<file path="src/rtl/adder_seq_ctrl.sv">
// adder_seq_ctrl: performs a WIDTH*WORDS-bit add by running one external
// WIDTH-bit adder slice once per cycle, carry chained from LSB to MSB.
// Operands are accepted and results returned over valid/ready handshakes.
module adder_seq_ctrl #(
    parameter  int WIDTH = 8,
    parameter  int WORDS = 4,
    localparam int N     = WIDTH * WORDS,
    localparam int IDX_W = (WORDS > 1) ? $clog2(WORDS) : 1
) (
    input  logic             clk,
    input  logic             rst_n,
    // request side
    input  logic             start_valid,
    output logic             start_ready,
    input  logic [N-1:0]     op_a,
    input  logic [N-1:0]     op_b,
    input  logic             op_cin,
    // response side
    output logic             res_valid,
    input  logic             res_ready,
    output logic [N-1:0]     res_sum,
    output logic             res_cout,
    output logic             busy,
    // shared adder slice
    output logic [WIDTH-1:0] add_a,
    output logic [WIDTH-1:0] add_b,
    output logic             add_cin,
    input  logic [WIDTH-1:0] add_sum,
    input  logic             add_cout
);

    typedef enum logic [1:0] {
        IDLE = 2'd0,
        RUN  = 2'd1,
        DONE = 2'd2
    } state_t;

    state_t             state_reg;
    state_t             state_next;
    logic [IDX_W-1:0]   idx_reg;
    logic               carry_reg;
    logic [N-1:0]       op_a_reg;
    logic [N-1:0]       op_b_reg;
    logic [N-1:0]       res_sum_reg;
    logic               res_cout_reg;

    logic               accept;
    logic               last_slice;
    logic [WIDTH-1:0]   a_slices [WORDS];
    logic [WIDTH-1:0]   b_slices [WORDS];

    // Split the latched operands into per-slice views so the active slice
    // can be picked with a plain array index.
    for (genvar gi = 0; gi < WORDS; gi++) begin : g_slice
        assign a_slices[gi] = op_a_reg[gi*WIDTH +: WIDTH];
        assign b_slices[gi] = op_b_reg[gi*WIDTH +: WIDTH];
    end

    assign accept     = start_valid && (state_reg == IDLE);
    assign last_slice = (idx_reg == IDX_W'(WORDS - 1));

    // State register.
    always_ff @(posedge clk or negedge rst_n) begin
        if (!rst_n) begin
            state_reg <= IDLE;
        end else begin
            state_reg <= state_next;
        end
    end

    // Next-state decode and handshake / adder-drive outputs.
    always_comb begin
        state_next  = state_reg;
        start_ready = 1'b0;
        res_valid   = 1'b0;
        busy        = 1'b0;
        add_a       = '0;
        add_b       = '0;
        add_cin     = 1'b0;
        case (state_reg)
            IDLE: begin
                start_ready = 1'b1;
                if (start_valid) begin
                    state_next = RUN;
                end
            end
            RUN: begin
                busy    = 1'b1;
                add_a   = a_slices[idx_reg];
                add_b   = b_slices[idx_reg];
                add_cin = carry_reg;
                if (last_slice) begin
                    state_next = DONE;
                end
            end
            DONE: begin
                busy      = 1'b1;
                res_valid = 1'b1;
                // idx and carry are frozen on the last slice, so the adder
                // keeps seeing the inputs of the final slice.
                add_a     = a_slices[idx_reg];
                add_b     = b_slices[idx_reg];
                add_cin   = carry_reg;
                if (res_ready) begin
                    state_next = IDLE;
                end
            end
            default: begin
                state_next = IDLE;
            end
        endcase
    end

    // Operand capture, slice sequencing and result accumulation.
    always_ff @(posedge clk or negedge rst_n) begin
        if (!rst_n) begin
            idx_reg      <= '0;
            carry_reg    <= 1'b0;
            op_a_reg     <= '0;
            op_b_reg     <= '0;
            res_sum_reg  <= '0;
            res_cout_reg <= 1'b0;
        end else begin
            case (state_reg)
                IDLE: begin
                    if (accept) begin
                        op_a_reg     <= op_a;
                        op_b_reg     <= op_b;
                        carry_reg    <= op_cin;
                        idx_reg      <= '0;
                        res_sum_reg  <= '0;
                        res_cout_reg <= 1'b0;
                    end
                end
                RUN: begin
                    for (int i = 0; i < WORDS; i++) begin
                        if (idx_reg == IDX_W'(i)) begin
                            res_sum_reg[i*WIDTH +: WIDTH] <= add_sum;
                        end
                    end
                    if (last_slice) begin
                        // Carry-out of the top slice is the result carry;
                        // idx and carry stay put so the adder inputs hold.
                        res_cout_reg <= add_cout;
                    end else begin
                        carry_reg <= add_cout;
                        idx_reg   <= idx_reg + 1'b1;
                    end
                end
                default: begin
                end
            endcase
        end
    end

    assign res_sum  = res_sum_reg;
    assign res_cout = res_cout_reg;

endmodule

</file>
<file path="config.mk">
export PLATFORM = ihp-sg13g2
export DESIGN_NAME = adder_seq_ctrl
export DESIGN_NICKNAME = d
export VERILOG_FILES = /design/src/rtl/adder_seq_ctrl.sv
export SDC_FILE = /design/constraint.sdc
export NUM_CORES = 1
export LEC_CHECK = 0
export BUFFER_PORTS_ARGS = -buffer_cell sg13g2_buf_2
export CELL_PAD_IN_SITES_DETAIL_PLACEMENT = 2
export CELL_PAD_IN_SITES_GLOBAL_PLACEMENT = 2
export CORE_UTILIZATION = 30
export DETAILED_ROUTE_END_ITERATION = 6
export PLACE_DENSITY = 0.63
export SETUP_SLACK_MARGIN = 0.4
export SLEW_MARGIN = 20
export SYNTH_ARGS = -nofsm -noshare
export SYNTH_HDL_FRONTEND = slang
export SYNTH_SLANG_ARGS = --single-unit
export TNS_END_PERCENT = 30
</file>
<file path="constraint.sdc">
create_clock -name clk -period 2.4 [get_ports clk]
set_clock_uncertainty 0.1 [all_clocks]
set_input_delay 0.48 -clock clk [delete_from_list [all_inputs] [get_ports clk]]
set_output_delay 0.48 -clock clk [all_outputs]
set_load 0.1 [all_outputs]
</file>
After elaboration in Yosys (flattened, before gate mapping):

Index checks and enable logic that the tools add are counted.

* input port bits: 78
* output and inout port bits: 53
* logic and storage cells: 69
* bits in registers: 102

* bitwise gates (word level): 1
* $lt $le $gt $ge: 1
* reduce and logical (&&, ||, !) cells: 12
* add/sub/neg operators: 1
* muxes and demuxes: 31
* eq/ne operators: 13

Operator list (count)
* 8-bit two-way mux: 10
* 32-bit case mux with 2 select lines: 1
* 8-bit binary-select mux with 2-bit select: 2
* 32-bit two-way mux: 1
* 3-bit AND reduction: 6
* 2-bit != test (second input constant): 8
* 2-bit two-way mux: 5
* 1-bit two-way mux: 8
* 2-bit equality test (second input constant): 3
* 2-bit case mux with 3 select lines: 1
* 2-bit by 1-bit equality test with 1-bit output (second input constant): 2
* 2-bit zero test: 2
* 1-bit case mux with 2 select lines: 2
* 2-bit case mux with 2 select lines: 1
* 3-bit >= comparator (second input constant): 1
* 2-bit inverter with 3-bit output: 1
* 2-bit by 1-bit adder with 2-bit output (second input constant): 1
* 2-bit AND reduction: 1
* 2-bit nonzero test: 1
* 2-bit OR reduction: 1
* 1-bit logical AND: 1

Depth between registers and ports, before layout:

Gate-level depths: netlist (run 1).

* depth after elaboration: 5
* mapped depth: 6
* depth with buffers taken out: 3

Least setup slack after synthesis (run 1):

OpenSTA, ideal clock, no wires.

* kind: register -> output
* start point: register state_reg[1]
* end point: output port add_a[0]
* data required time: 1.820 ns
* path slack: 0.714 ns
* buffers on the path: 1
* stages on the path, launching flop included: 5
* arrival: 1.106 ns
* cells stage by stage: dfrbpq_1 nand2b_1 nand2_1 buf_2 and2_1

* longest elaborated chain between the ends: 3
* elaborated cells on any way between the ends: 4
* classes of those cells: eq/ne: 2; mux: 1; reduce/logical: 1

RTL lines
* start, declared: RTL line 38 `state_t state_reg;`
* start signal, assigned: RTL line 67 `state_reg <= state_next;`
* 2-bit equality test or 2-bit by 1-bit equality test with 1-bit output (tied branches): RTL line 80 `case (state_reg)`
* 2-bit OR reduction (no line) *
* 8-bit two-way mux *
* end, declared: RTL line 25 `output logic [WIDTH-1:0] add_a,`

Mark *: on every way between the ends. The rest lies on a longest branch, timed or not.

Worst setup path in the final report (run 1):

* start point: register idx_reg[1]
* end point: output port add_a[5]

* longest elaborated chain between the ends: 5

RTL lines
* start, declared: RTL line 40 `logic [IDX_W-1:0] idx_reg;`
* start signal, assigned: RTL line 147 `idx_reg <= idx_reg + 1'b1;`
* 2-bit inverter with 3-bit output (not written as such): RTL line 89, 101
* 8-bit binary-select mux with 2-bit select: RTL line 89, 101
* 8-bit two-way mux (not written as such) (2 in series): RTL line 89, 101
* 8-bit two-way mux

No other way between the ends. The select of a mux whose other input is x is not followed.

==> results of run 1 <==
==> timing repair <==
action | in CTS | in global routing
hold buffers | 0 | 0
gates resized for setup | 3 | 7
gates cloned | 0 | 0
setup endpoints to repair | 15 | 15
pin swaps | 0 | 0
==> through the flow <==
step	hold slack, ns	power [W]	worst slack, ns
global route	0.210	0.00928	0.389
global placement	0.200	0.00736	0.657
CTS	0.192	0.00899	0.352
detailed placement	0.204	0.00740	0.627
floorplan	0.183	0.00672	0.714
finish	0.207	0.00889	0.488
==> worst reg2reg max path: cells and delay by family, from the launching register on <==
| family | cells | stage delay, ns |
|---|---|---|
| buf+inv | 2 | 0.50 |
| flops | 1 | 0.22 |
| mux | 1 | 0.22 |
| simple gates | 2 | 0.40 |
==> power breakdown <==
part           switching (W)  total [W]  internal [W]
registers           0.000284    0.00364       0.00336
clock network       0.000519    0.00153       0.00101
logic                0.00237    0.00372       0.00135
==> layout make-up <==
type	instances	area share, %
sequential	102	47.5
multi-input combinational	185	28.8
timing repair buffer	181	15.0
clock buffer	17	7.12
inverter	21	1.09
clock inverter	10	0.517
==> final timing paths <==
check                           cells past startpoint                        to                startpoint
worst min register to register                      1   res_sum[16]$_DFFE_PN0P_   res_sum[16]$_DFFE_PN0P_
max in group asynchronous                           4   op_a_reg[3]$_DFFE_PN0P_                     rst_n
worst min-delay path                                1   res_sum[16]$_DFFE_PN0P_   res_sum[16]$_DFFE_PN0P_
min in group asynchronous                           1  op_b_reg[20]$_DFFE_PN0P_                     rst_n
worst max register to register                      5  op_b_reg[25]$_DFFE_PN0P_  state_reg[1]$_DFFE_PN0P_
worst max-delay path                                4                  add_a[5]    idx_reg[1]$_DFFE_PN0P_
==> synthesized netlist by cell type <==
| master | number |
|---|---|
| a21o_1 | 16 |
| a21oi_1 | 18 |
| a221oi_1 | 1 |
| a22oi_1 | 4 |
| and2_1 | 18 |
| and3_1 | 16 |
| buf_1 | 3 |
| buf_16 | 5 |
| buf_2 | 9 |
| buf_4 | 1 |
| buf_8 | 5 |
| dfrbpq_1 | 102 |
| inv_1 | 21 |
| mux2_1 | 82 |
| mux4_1 | 16 |
| nand2_1 | 3 |
| nand2b_1 | 2 |
| nand3_1 | 1 |
| nor2_1 | 1 |
| nor2_2 | 2 |
| nor2b_2 | 2 |
| nor3_1 | 1 |
| o21ai_1 | 2 |
==> logic make-up after synthesis <==
kind of cell	share of synthesized area (%)
compound gates	5.15
flops	58.2
buf+inv	6.71
simple gates	5.57
mux	24.4
==> layer usage <==
layer | track usage [%] | wire [um] | share of wire [%] | vias up
Metal1 | - | - | - | 1644
Metal4 | 0 | 11 | 0.058 | 0
Metal5 | 0 | 0 | 0 | -
Metal2 | 14.3 | 9770 | 51 | 1448
Metal3 | 10.9 | 9230 | 49 | 2
==> load_flow_metrics.sql, run 1 <==
INSERT INTO impl_metrics (metric_group, metric, value, unit) VALUES
('outcome', 'outcome', 'finished with violations', ''),
('outcome', 'violations', 'max-fanout violations', ''),
('power', 'power.static_leakage', '1160', 'nW'),
('setup_path', 'cpMaxStageDelayCell', 'dfrbpq_1', ''),
('layout', 'mostFrequentLayoutCell', 'buf_2', ''),
('synthesis', 'ys.warnings.count', '1', ''),
('sta', 'final.min_clock_period', '1.91', 'ns'),
('place', 'dpl.hpwl', '15100', 'um'),
('synthesis', 'post-synth-top-area-cell', 'dfrbpq_1', ''),
('layout', 'area_growth_syn_to_layout', '22.4', '%'),
('drt', 'drt_first_iter_violations', '72', ''),
('clock_network', 'path_clk_slew', '0.03', 'ns'),
('clock_network', 'number_of_post_cts_setup_repair_buffers', '0', ''),
('layout', 'finish.cell_count_without_fillers', '516', ''),
('worst_hold_path', 'min_path_type', 'register to register', ''),
('synthesis', 'synth_nets', '409', ''),
('global_route', 'first_global_vias', '3726', ''),
('synthesis', 'synthTopCellsByArea', 'dfrbpq_1, mux2_1, mux4_1', ''),
('layout', 'ff_latch_area', '5000', 'um^2'),
('clock_network', 'cts_sinks', '102', ''),
('synthesis', 'synth.ff_latch_count', '102', ''),
('power', 'peak_supply_drop', '0.00472', 'V'),
('drt', 'route.detailed.vias_per_inst', '6.00', ''),
('clock_network', 'clock_tree.root_cell', 'buf_8', ''),
('setup_path', 'critical_path_buf_inv_count', '2', ''),
('synthesis', 'synth_top_area_share', '58.2', '%'),
('global_route', 'grt_usage', '6.21', '%'),
('setup_path', 'path_delay_family', 'buffers and inverters', ''),
('setup_path', 'critical_path_arrival', '1.33', 'ns'),
('power', 'p_per_area', '845', 'nW/um^2'),
('place', 'finalWeightedCongestion', '0.558', ''),
('die', 'placementRows', '44', ''),
('sta', 'period_share', '79.7', '%'),
('die', 'die_outline_area', '41700', 'um^2'),
('die', 'core-area', '28100', 'um^2'),
('setup_path', 'worstSetupStartpointType', 'register', ''),
('die', 'floorplan.tapcells', '0', ''),
('clock_network', 'cts-htree-levels', '4', ''),
('setup_path', 'crit_path_max_incr_delay', '0.27', 'ns'),
('layout', 'final_design_area_no_fill', '10500', 'um^2'),
('drt', 'drt_first_pass_iters', '4', ''),
('synthesis', 'number_of_cells_produced_by_synthesis', '331', ''),
('drt', 'drt_wl_total', '19000', 'um'),
('synthesis', 'seq_area_frac_synth', '58.2', '%'),
('place', 'place.port_buffers', '130', ''),
('drt', 'route.detailed.wl_per_inst', '36.8', 'um'),
('die', 'floorplan.io_pins', '131', ''),
('setup_path', 'r2r_slack', '0.84', 'ns'),
('global_route', 'globalRoute.totalOverflow', '0', ''),
('die', 'initial_core_util', '30.6', '%'),
('layout', 'multiInputGateArea', '3030', 'um^2'),
('synthesis', 'synth.distinct_cells', '23', ''),
('layout', 'utilization', '37.4', '%'),
('drt', 'post-route-drc-count', '0', ''),
('layout', 'final_cell_mix', 'buf_2, dfrbpq_1, mux2_1, buf_1, inv_1', ''),
('sta', 'achievable-frequency', '523', 'MHz'),
('sta', 'fin_setup_tns', '0', 'ns'),
('setup_path', 'cell_breakdown_of_the_critical_path', 'buf_2 > mux4_1 > and2_1 > buf_2', ''),
('layout', 'fillCellCount', '1799', ''),
('sta', 'timing.final.hold_violations', '0', ''),
('die', 'die_h', '204', 'um'),
('sta', 'worst_pin_slew', '0.365', 'ns'),
('sta', 'drv_fanout', '1', ''),
('place', 'placement.cell_area', '9680', 'um^2'),
('setup_path', 'worst_setup_path_end_kind', 'primary output', ''),
('place', 'place_inst', '489', ''),
('synthesis', 'synth.avg_cell_area', '26.0', 'um^2'),
('clock_network', 'clock_tree.buffer_depth', '2', ''),
('sta', 'finalSetupViolCount', '0', ''),
('drt', 'antenna_violating_nets_post_route', '0', ''),
('global_route', 'grt_pass1_wl', '28200', 'um');
Note: power is estimated with default switching activity, not from simulation.
==> inputs of run 2 (changes only) <==
--- a/config.mk
+++ b/config.mk
@@ -5,12 +5,13 @@
 export SDC_FILE = /design/constraint.sdc
 export NUM_CORES = 1
 export LEC_CHECK = 0
+export ABC_AREA = 1
 export BUFFER_PORTS_ARGS = -buffer_cell sg13g2_buf_2
 export CELL_PAD_IN_SITES_DETAIL_PLACEMENT = 2
 export CELL_PAD_IN_SITES_GLOBAL_PLACEMENT = 2
 export CORE_UTILIZATION = 30
 export DETAILED_ROUTE_END_ITERATION = 6
-export PLACE_DENSITY = 0.63
+export PLACE_DENSITY = 0.69
 export SETUP_SLACK_MARGIN = 0.4
 export SLEW_MARGIN = 20
 export SYNTH_ARGS = -nofsm -noshare
==> constraint.sdc (replaced) <==
create_clock -name clk -period 1.8 [get_ports clk]
set_clock_uncertainty 0.1 [all_clocks]
set_input_delay 0.36 -clock clk [delete_from_list [all_inputs] [get_ports clk]]
set_output_delay 0.36 -clock clk [all_outputs]
set_load 0.1 [all_outputs]
==> run 2 against run 1 <==
The flow still finishes with violations (max-fanout violations). Via count grew 26%. Worst hold slack lost 0.096 ns. Non-clock buffer count is 16 higher. Clock-buffer cell count unchanged. Critical path depth grew 5. Largest cell class unchanged.
==> load_flow_metrics.sql, run 2 <==
INSERT INTO impl_metrics (metric_group, metric, value, unit) VALUES
('place', 'finalWeightedCongestion', '0.535', ''),
('place', 'dpl.hpwl', '18100', 'um'),
('synthesis', 'dominantRegCellSynth', 'dfrbpq_1', ''),
('die', 'floorplan.io_pins', '131', ''),
('clock_network', 'holdBufCountCts', '0', ''),
('drt', 'route.detailed.vias_per_inst', '5.61', ''),
('drt', 'antenna_violating_nets_post_route', '0', ''),
('clock_network', 'cts_sinks', '102', ''),
('synthesis', 'synth.avg_cell_area', '17.1', 'um^2'),
('die', 'die_outline_area', '41600', 'um^2'),
('drt', 'post-route-drc-count', '0', ''),
('sta', 'finalMaxSlewViolations', '0', ''),
('layout', 'finish.net_count', '767', ''),
('sta', 'timing.final.hold_violations', '0', ''),
('layout', 'final_layout_size_suffix_gt1_share', '32.1', '%'),
('layout', 'mostFrequentLayoutCell', 'buf_2', ''),
('global_route', 'global_route.usage.metal4', '0.0642', '%'),
('flow_run', 'maxCapViolations', '0', ''),
('layout', 'area_growth_syn_to_layout', '31.7', '%'),
('clock_network', 'clock_tree.root_cell', 'buf_8', ''),
('place', 'place.port_buffers', '130', ''),
('synthesis', 'post-synth-top-area-cell', 'dfrbpq_1', ''),
('global_route', 'grtUsagemetal3', '11.9', '%'),
('setup_path', 'cpMaxStageDelayCell', 'dfrbpq_2', ''),
('power', 'peak_supply_drop', '0.0127', 'V'),
('sta', 'fin_setup_tns', '0', 'ns'),
('sta', 'grt_setup_unrepaired', 'yes', ''),
('layout', 'ff_latch_area', '5000', 'um^2'),
('setup_path', 'worstSetupPathType', 'register to primary output', ''),
('sta', 'period_share', '93.7', '%'),
('setup_path', 'critical_path_peak_fanout', '3', ''),
('global_route', 'grt_pass1_wl', '33700', 'um'),
('setup_path', 'crit_path_max_incr_delay', '0.21', 'ns'),
('global_route', 'first_global_vias', '4480', ''),
('layout', 'antenna_cells_inserted', '0', ''),
('layout', 'multiInputGateArea', '3020', 'um^2'),
('drt', 'route.metal3.wl', '10200', 'um'),
('clock_network', 'cts_made_buffers', '17', ''),
('drt', 'dr_total_vias', '3907', ''),
('global_route', 'most_used_routing_layer', 'Metal2', ''),
('die', 'core-area', '28000', 'um^2'),
('synthesis', 'synth.cell_area', '8570', 'um^2'),
('setup_path', 'required', '1.34', 'ns'),
('sta', 'finalSetupViolCount', '0', ''),
('power', 'p_per_area', '1100', 'nW/um^2'),
('drt', 'drt_first_iter_violations', '145', ''),
('die', 'initial_core_util', '30.6', '%'),
('setup_path', 'cell_breakdown_of_the_critical_path', 'inv_4 > nor2_2 > buf_2 > buf_2 > nand2_1 > o21ai_1 > nor2_1 > nor2_2 > buf_16', ''),
('synthesis', 'synthTopCellsByArea', 'dfrbpq_1, nand2_1, o21ai_1', ''),
('place', 'preCtsSetupSlack', '0.267', 'ns'),
('power', 'power.static_leakage', '1110', 'nW'),
('global_route', 'grt_max_degree', '17', ''),
('sta', 'timing.max_slew.rel_slack', '83.8', '%'),
('clock_network', 'clock_tree.buffer_depth', '2', ''),
('drt', 'drt_wl_total', '22500', 'um'),
('sta', 'drv_fanout', '1', ''),
('clock_network', 'cts-htree-levels', '4', ''),
('synthesis', 'ys.warnings.count', '1', ''),
('setup_path', 'r2r_slack', '0.48', 'ns'),
('global_route', 'grt_antenna_before_repair', '0', ''),
('outcome', 'outcome', 'finished with violations', ''),
('die', 'die_width', '204', 'um'),
('synthesis', 'synth_top_area_share', '58.3', '%'),
('synthesis', 'synth.ff_latch_count', '102', ''),
('clock_network', 'cts_tree', 'built', ''),
('sta', 'worst_hold_margin', '0.111', 'ns'),
('global_route', 'metal2_track_demand_over_resource_in_global_routing', '17.9', '%'),
('layout', 'utilization', '40.3', '%'),
('layout', 'final_cell_mix', 'buf_2, nand2_1, dfrbpq_1, o21ai_1, inv_1', ''),
('global_route', 'globalRoute.totalOverflow', '0', ''),
('clock_network', 'clk-insertion-delay-late', '0.30', 'ns'),
('layout', 'fillCellCount', '1861', ''),
('synthesis', 'synthMostInstantiatedCell', 'nand2_1', ''),
('synthesis', 'seq_area_frac_synth', '58.3', '%'),
('drt', 'route.detailed.wl_per_inst', '32.2', 'um'),
('synthesis', 'synth.cells.most_frequent', 'nand2_1, dfrbpq_1, o21ai_1', ''),
('global_route', 'grt_usage', '7.31', '%'),
('setup_path', 'worstSetupStartpointType', 'register', ''),
('worst_hold_path', 'min_path_type', 'input port to register', ''),
('sta', 'timing.final.ws_setup', '0.114', 'ns'),
('die', 'die_h', '204', 'um'),
('layout', 'finish.cell_count_without_fillers', '697', ''),
('drt', 'wirelength_metal2', '11900', 'um'),
('synthesis', 'number_of_cells_produced_by_synthesis', '500', ''),
('sta', 'final.min_clock_period', '1.69', 'ns'),
('synthesis', 'synth.distinct_cells', '18', ''),
('place', 'place_inst', '661', ''),
('die', 'placementRows', '44', ''),
('sta', 'achievable-frequency', '593', 'MHz'),
('die', 'floorplan.tapcells', '0', ''),
('clock_network', 'path_clk_slew', '0.03', 'ns'),
('sta', 'worst_pin_slew', '0.405', 'ns'),
('setup_path', 'worst_setup_path_end_kind', 'primary output', ''),
('drt', 'drt_first_pass_iters', '4', ''),
('setup_path', 'critical_path_arrival', '1.23', 'ns'),
('drt', 'routed-wl-metal4', '292', 'um'),
('outcome', 'violations', 'max-fanout violations', ''),
('synthesis', 'synth_nets', '578', '');
-- run 2: critical path, delay by kind of cell (launching register included) --
family	cells	cell delay (ns)
AOI/OAI and AO/OA	1	0.05
buffers and inverters	4	0.35
and+or+nand+nor	4	0.31
DFF	1	0.21
-- run 2: logic make-up after synthesis --
kind of cell    share of synthesized area (%)
simple gates                             18.0
mux                                      6.77
flops                                    58.3
compound gates                           9.27
buf+inv                                  7.68
-- run 2: repair_timing --
item	CTS	global route
pin swaps	7	2
setup endpoints to repair	18	23
setup buffers	8	1
gates resized for setup	40	5
endpoints found under the hold margin	0	0
-- run 2: worst paths after layout --
path                                       endpoint  depth (start not counted)                     start
max                                        add_b[0]                          9    idx_reg[0]$_DFFE_PN0P_
min                        state_reg[1]$_DFFE_PN0P_                          2                 res_ready
max reg2reg                 op_b_reg[9]$_DFFE_PN0P_                          5  state_reg[0]$_DFFE_PN0P_
min reg2reg                  res_sum[4]$_DFFE_PN0P_                          2    res_sum[4]$_DFFE_PN0P_
max in group asynchronous  op_b_reg[13]$_DFFE_PN0P_                          3                     rst_n
min in group asynchronous  op_a_reg[22]$_DFFE_PN0P_                          2                     rst_n
-- run 2: metrics by stage --
stage	area, um^2	power, W
2_1_floorplan	8690	0.00856
3_5_place_dp	10200	0.0101
6_report	11300	0.0124
3_3_place_gp	10200	0.00994
5_1_grt	11300	0.0130
4_1_cts	11300	0.0125
-- run 2: final cells by class --
type / instances / share of cell area [%]
inverter: 57 / 2.86
timing repair buffer: 197 / 18.9
multi-input combinational: 314 / 26.8
sequential: 102 / 44.3
clock buffer: 17 / 6.64
clock inverter: 10 / 0.482
-- run 2: routing by layer --
layer,vias up,part of all wire (%)
Metal5,-,0
Metal4,0,1.3
Metal2,1827,53
Metal1,2047,-
Metal3,33,46
-- run 2: report_power, final --
part	internal, W	switching [W]
clock network	0.00135	0.000700
registers	0.00446	0.000327
logic	0.00189	0.00369
total	0.00770	0.00472
==> inputs of run 3 (changes only) <==
--- a/config.mk
+++ b/config.mk
@@ -5,13 +5,12 @@
 export SDC_FILE = /design/constraint.sdc
 export NUM_CORES = 1
 export LEC_CHECK = 0
-export ABC_AREA = 1
 export BUFFER_PORTS_ARGS = -buffer_cell sg13g2_buf_2
 export CELL_PAD_IN_SITES_DETAIL_PLACEMENT = 2
 export CELL_PAD_IN_SITES_GLOBAL_PLACEMENT = 2
 export CORE_UTILIZATION = 30
 export DETAILED_ROUTE_END_ITERATION = 6
-export PLACE_DENSITY = 0.69
+export PLACE_DENSITY = 0.63
 export SETUP_SLACK_MARGIN = 0.4
 export SLEW_MARGIN = 20
 export SYNTH_ARGS = -nofsm -noshare
==> run 3 against run 2 <==
The run still ends with max-fanout violations unresolved. Sequential power grew 1%. Fmax increased by 9.0%. First-iteration DRC count is 58% lower. Global-route usage fell by 1.1 points. Non-clock buffer count is 3 higher. Die area up 0.18%. Clock power hardly changed. Combinational power increased by 15%. Via count is 21% lower. Wire length down 15%.
==> load_flow_metrics.sql, run 3 (same netlist as run 1, synthesis figures left out) <==
INSERT INTO impl_metrics (metric_group, metric, value, unit) VALUES
('outcome', 'violations', 'max-fanout violations', ''),
('die', 'placementRows', '44', ''),
('place', 'preCtsSetupSlack', '0.257', 'ns'),
('global_route', 'grt_max_degree', '17', ''),
('clock_network', 'clk-insertion-delay-late', '0.30', 'ns'),
('drt', 'post-route-drc-count', '0', ''),
('flow_run', 'maxCapViolations', '0', ''),
('drt', 'route.detailed.vias_per_inst', '5.79', ''),
('power', 'clkPwrFrac', '15.2', '%'),
('power', 'peak_supply_drop', '0.00822', 'V'),
('layout', 'multiInputGateArea', '3060', 'um^2'),
('setup_path', 'critPathMostFrequentCell', 'buf_16', ''),
('power', 'netSwitchingPower', '0.00443', 'W'),
('sta', 'finalSetupViolCount', '0', ''),
('layout', 'antenna_cells_inserted', '0', ''),
('die', 'die_h', '204', 'um'),
('global_route', 'first_global_vias', '3733', ''),
('drt', 'drt_first_iter_violations', '61', ''),
('clock_network', 'clock_tree.root_cell', 'buf_8', ''),
('setup_path', 'crit_path_max_incr_delay', '0.24', 'ns'),
('sta', 'drv_fanout', '1', ''),
('global_route', 'globalRoute.totalOverflow', '0', ''),
('sta', 'grt_setup_unrepaired', 'yes', ''),
('layout', 'area_growth_syn_to_layout', '33.2', '%'),
('clock_network', 'cts_tree', 'built', ''),
('die', 'die_width', '204', 'um'),
('drt', 'dr_total_vias', '3095', ''),
('setup_path', 'required', '1.34', 'ns'),
('drt', 'antenna_violating_nets_post_route', '0', ''),
('sta', 'timing.final.hold_violations', '0', ''),
('setup_path', 'critical_path_peak_fanout', '6', ''),
('sta', 'fin_setup_tns', '0', 'ns'),
('layout', 'finish.net_count', '605', ''),
('global_route', 'grt_pass1_wl', '28200', 'um'),
('clock_network', 'cts_made_buffers', '17', ''),
('power', 'sw_frac_of_total', '33.3', '%'),
('sta', 'achievable-frequency', '646', 'MHz'),
('sta', 'worst_pin_slew', '0.353', 'ns'),
('layout', 'ff_latch_area', '5000', 'um^2'),
('power', 'relative_contribution_of_combinational_cells_to_total_power', '48.1', '%'),
('die', 'initial_core_util', '30.6', '%'),
('layout', 'fillCellCount', '1757', ''),
('drt', 'drt_first_pass_iters', '4', ''),
('setup_path', 'cpMaxStageDelayCell', 'dfrbpq_2', ''),
('power', 'p_int', '0.00885', 'W'),
('sta', 'worst_hold_margin', '0.117', 'ns'),
('die', 'floorplan.tapcells', '0', ''),
('sta', 'period_share', '86.0', '%'),
('die', 'die_outline_area', '41700', 'um^2'),
('place', 'finalWeightedCongestion', '0.559', ''),
('power', 'power.static_leakage', '1130', 'nW'),
('sta', 'timing.max_slew.rel_slack', '85.9', '%'),
('clock_network', 'clock_tree.buffer_depth', '2', ''),
('place', 'dpl.hpwl', '15300', 'um'),
('die', 'floorplan.io_pins', '131', ''),
('place', 'place.port_buffers', '130', ''),
('setup_path', 'worst_setup_path_end_kind', 'primary output', ''),
('sta', 'final.min_clock_period', '1.55', 'ns'),
('layout', 'mostFrequentLayoutCell', 'buf_2', ''),
('layout', 'utilization', '40.7', '%'),
('clock_network', 'path_clk_slew', '0.03', 'ns'),
('setup_path', 'critical_path_buf_inv_count', '2', ''),
('global_route', 'grt_antenna_before_repair', '0', ''),
('setup_path', 'worstSetupPathType', 'register to primary output', ''),
('layout', 'final_layout_size_suffix_gt1_share', '35.9', '%'),
('die', 'core-area', '28100', 'um^2'),
('setup_path', 'worstSetupStartpointType', 'register', ''),
('layout', 'final_cell_mix', 'buf_2, dfrbpq_1, mux2_1, buf_1', ''),
('power', 'total_power', '0.0133', 'W'),
('clock_network', 'cts_sinks', '102', ''),
('power', 'p_per_area', '1160', 'nW/um^2'),
('clock_network', 'holdBufCountCts', '0', ''),
('setup_path', 'cell_breakdown_of_the_critical_path', 'buf_16 > mux4_1 > and2_2 > buf_16', ''),
('drt', 'drt_wl_total', '19200', 'um'),
('outcome', 'outcome', 'finished with violations', ''),
('sta', 'timing.final.ws_setup', '0.253', 'ns'),
('global_route', 'grt_usage', '6.23', '%'),
('setup_path', 'path_delay_family', 'flip-flops', ''),
('clock_network', 'cts-htree-levels', '4', ''),
('drt', 'route.detailed.wl_per_inst', '35.8', 'um'),
('sta', 'finalMaxSlewViolations', '0', ''),
('worst_hold_path', 'min_path_type', 'input port to register', ''),
('power', 'sequentialPowerShare', '36.6', '%'),
('setup_path', 'critical_path_arrival', '1.09', 'ns');
[run 3: cell types whose count changed in the layout (fill, tap and decap cells not counted), sizes merged, moves of 18 or more]
cell,previous run,this run
nand2,134,3
o21ai,85,2
mux2,32,82
nor2,40,3
inv,67,31
and2,0,18
[run 3: cell type report]
type	instances	area share [%]
clock inverter	10	0.476
timing repair buffer	200	21.5
inverter	21	0.999
clock buffer	17	6.55
sequential	102	43.7
multi-input combinational	185	26.8
[run 3: timing repair]
action                     4_1_cts  5_1_grt
setup buffers                    4       10
resized for setup               28       30
setup endpoints to repair       36       67
pin swaps                        3        8
[run 3: final timing paths]
kind	to	startpoint	slack [ns]	cells after the start
min in group asynchronous	op_a_reg[24]$_DFFE_PN0P_	rst_n	0.34	2
max in group asynchronous	res_sum[28]$_DFFE_PN0P_	rst_n	0.91	3
worst min-delay path	state_reg[1]$_DFFE_PN0P_	res_ready	0.12	2
worst min register to register	res_sum[21]$_DFFE_PN0P_	res_sum[21]$_DFFE_PN0P_	0.21	1
worst max-delay path	add_a[0]	idx_reg[1]$_DFFE_PN0P_	0.25	4
worst max register to register	op_a_reg[30]$_DFFE_PN0P_	state_reg[1]$_DFFE_PN0P_	0.40	7
[run 3: per-stage QoR]
step	area (um^2)	instances
after floorplan	8610	331
after global placement	10100	494
after detailed placement	10100	494
after CTS	11100	525
after global routing	11400	535
final	11400	535
[run 3: power groups by stage]
stage,Clock (W),Combinational [W],Sequential (W)
floorplan,0,0.00349,0.00551
global placement,0,0.00566,0.00487
detailed placement,0,0.00570,0.00490
CTS,0.00207,0.00599,0.00488
global route,0.00215,0.00670,0.00496
finish,0.00202,0.00639,0.00486
[run 3: routing by layer]
layer | up-vias | wire length, um | track usage [%]
Metal1 | 1682 | - | -
Metal5 | - | 0 | 0
Metal2 | 1411 | 10200 | 14.4
Metal4 | 0 | 38 | 0
Metal3 | 2 | 8960 | 10.8
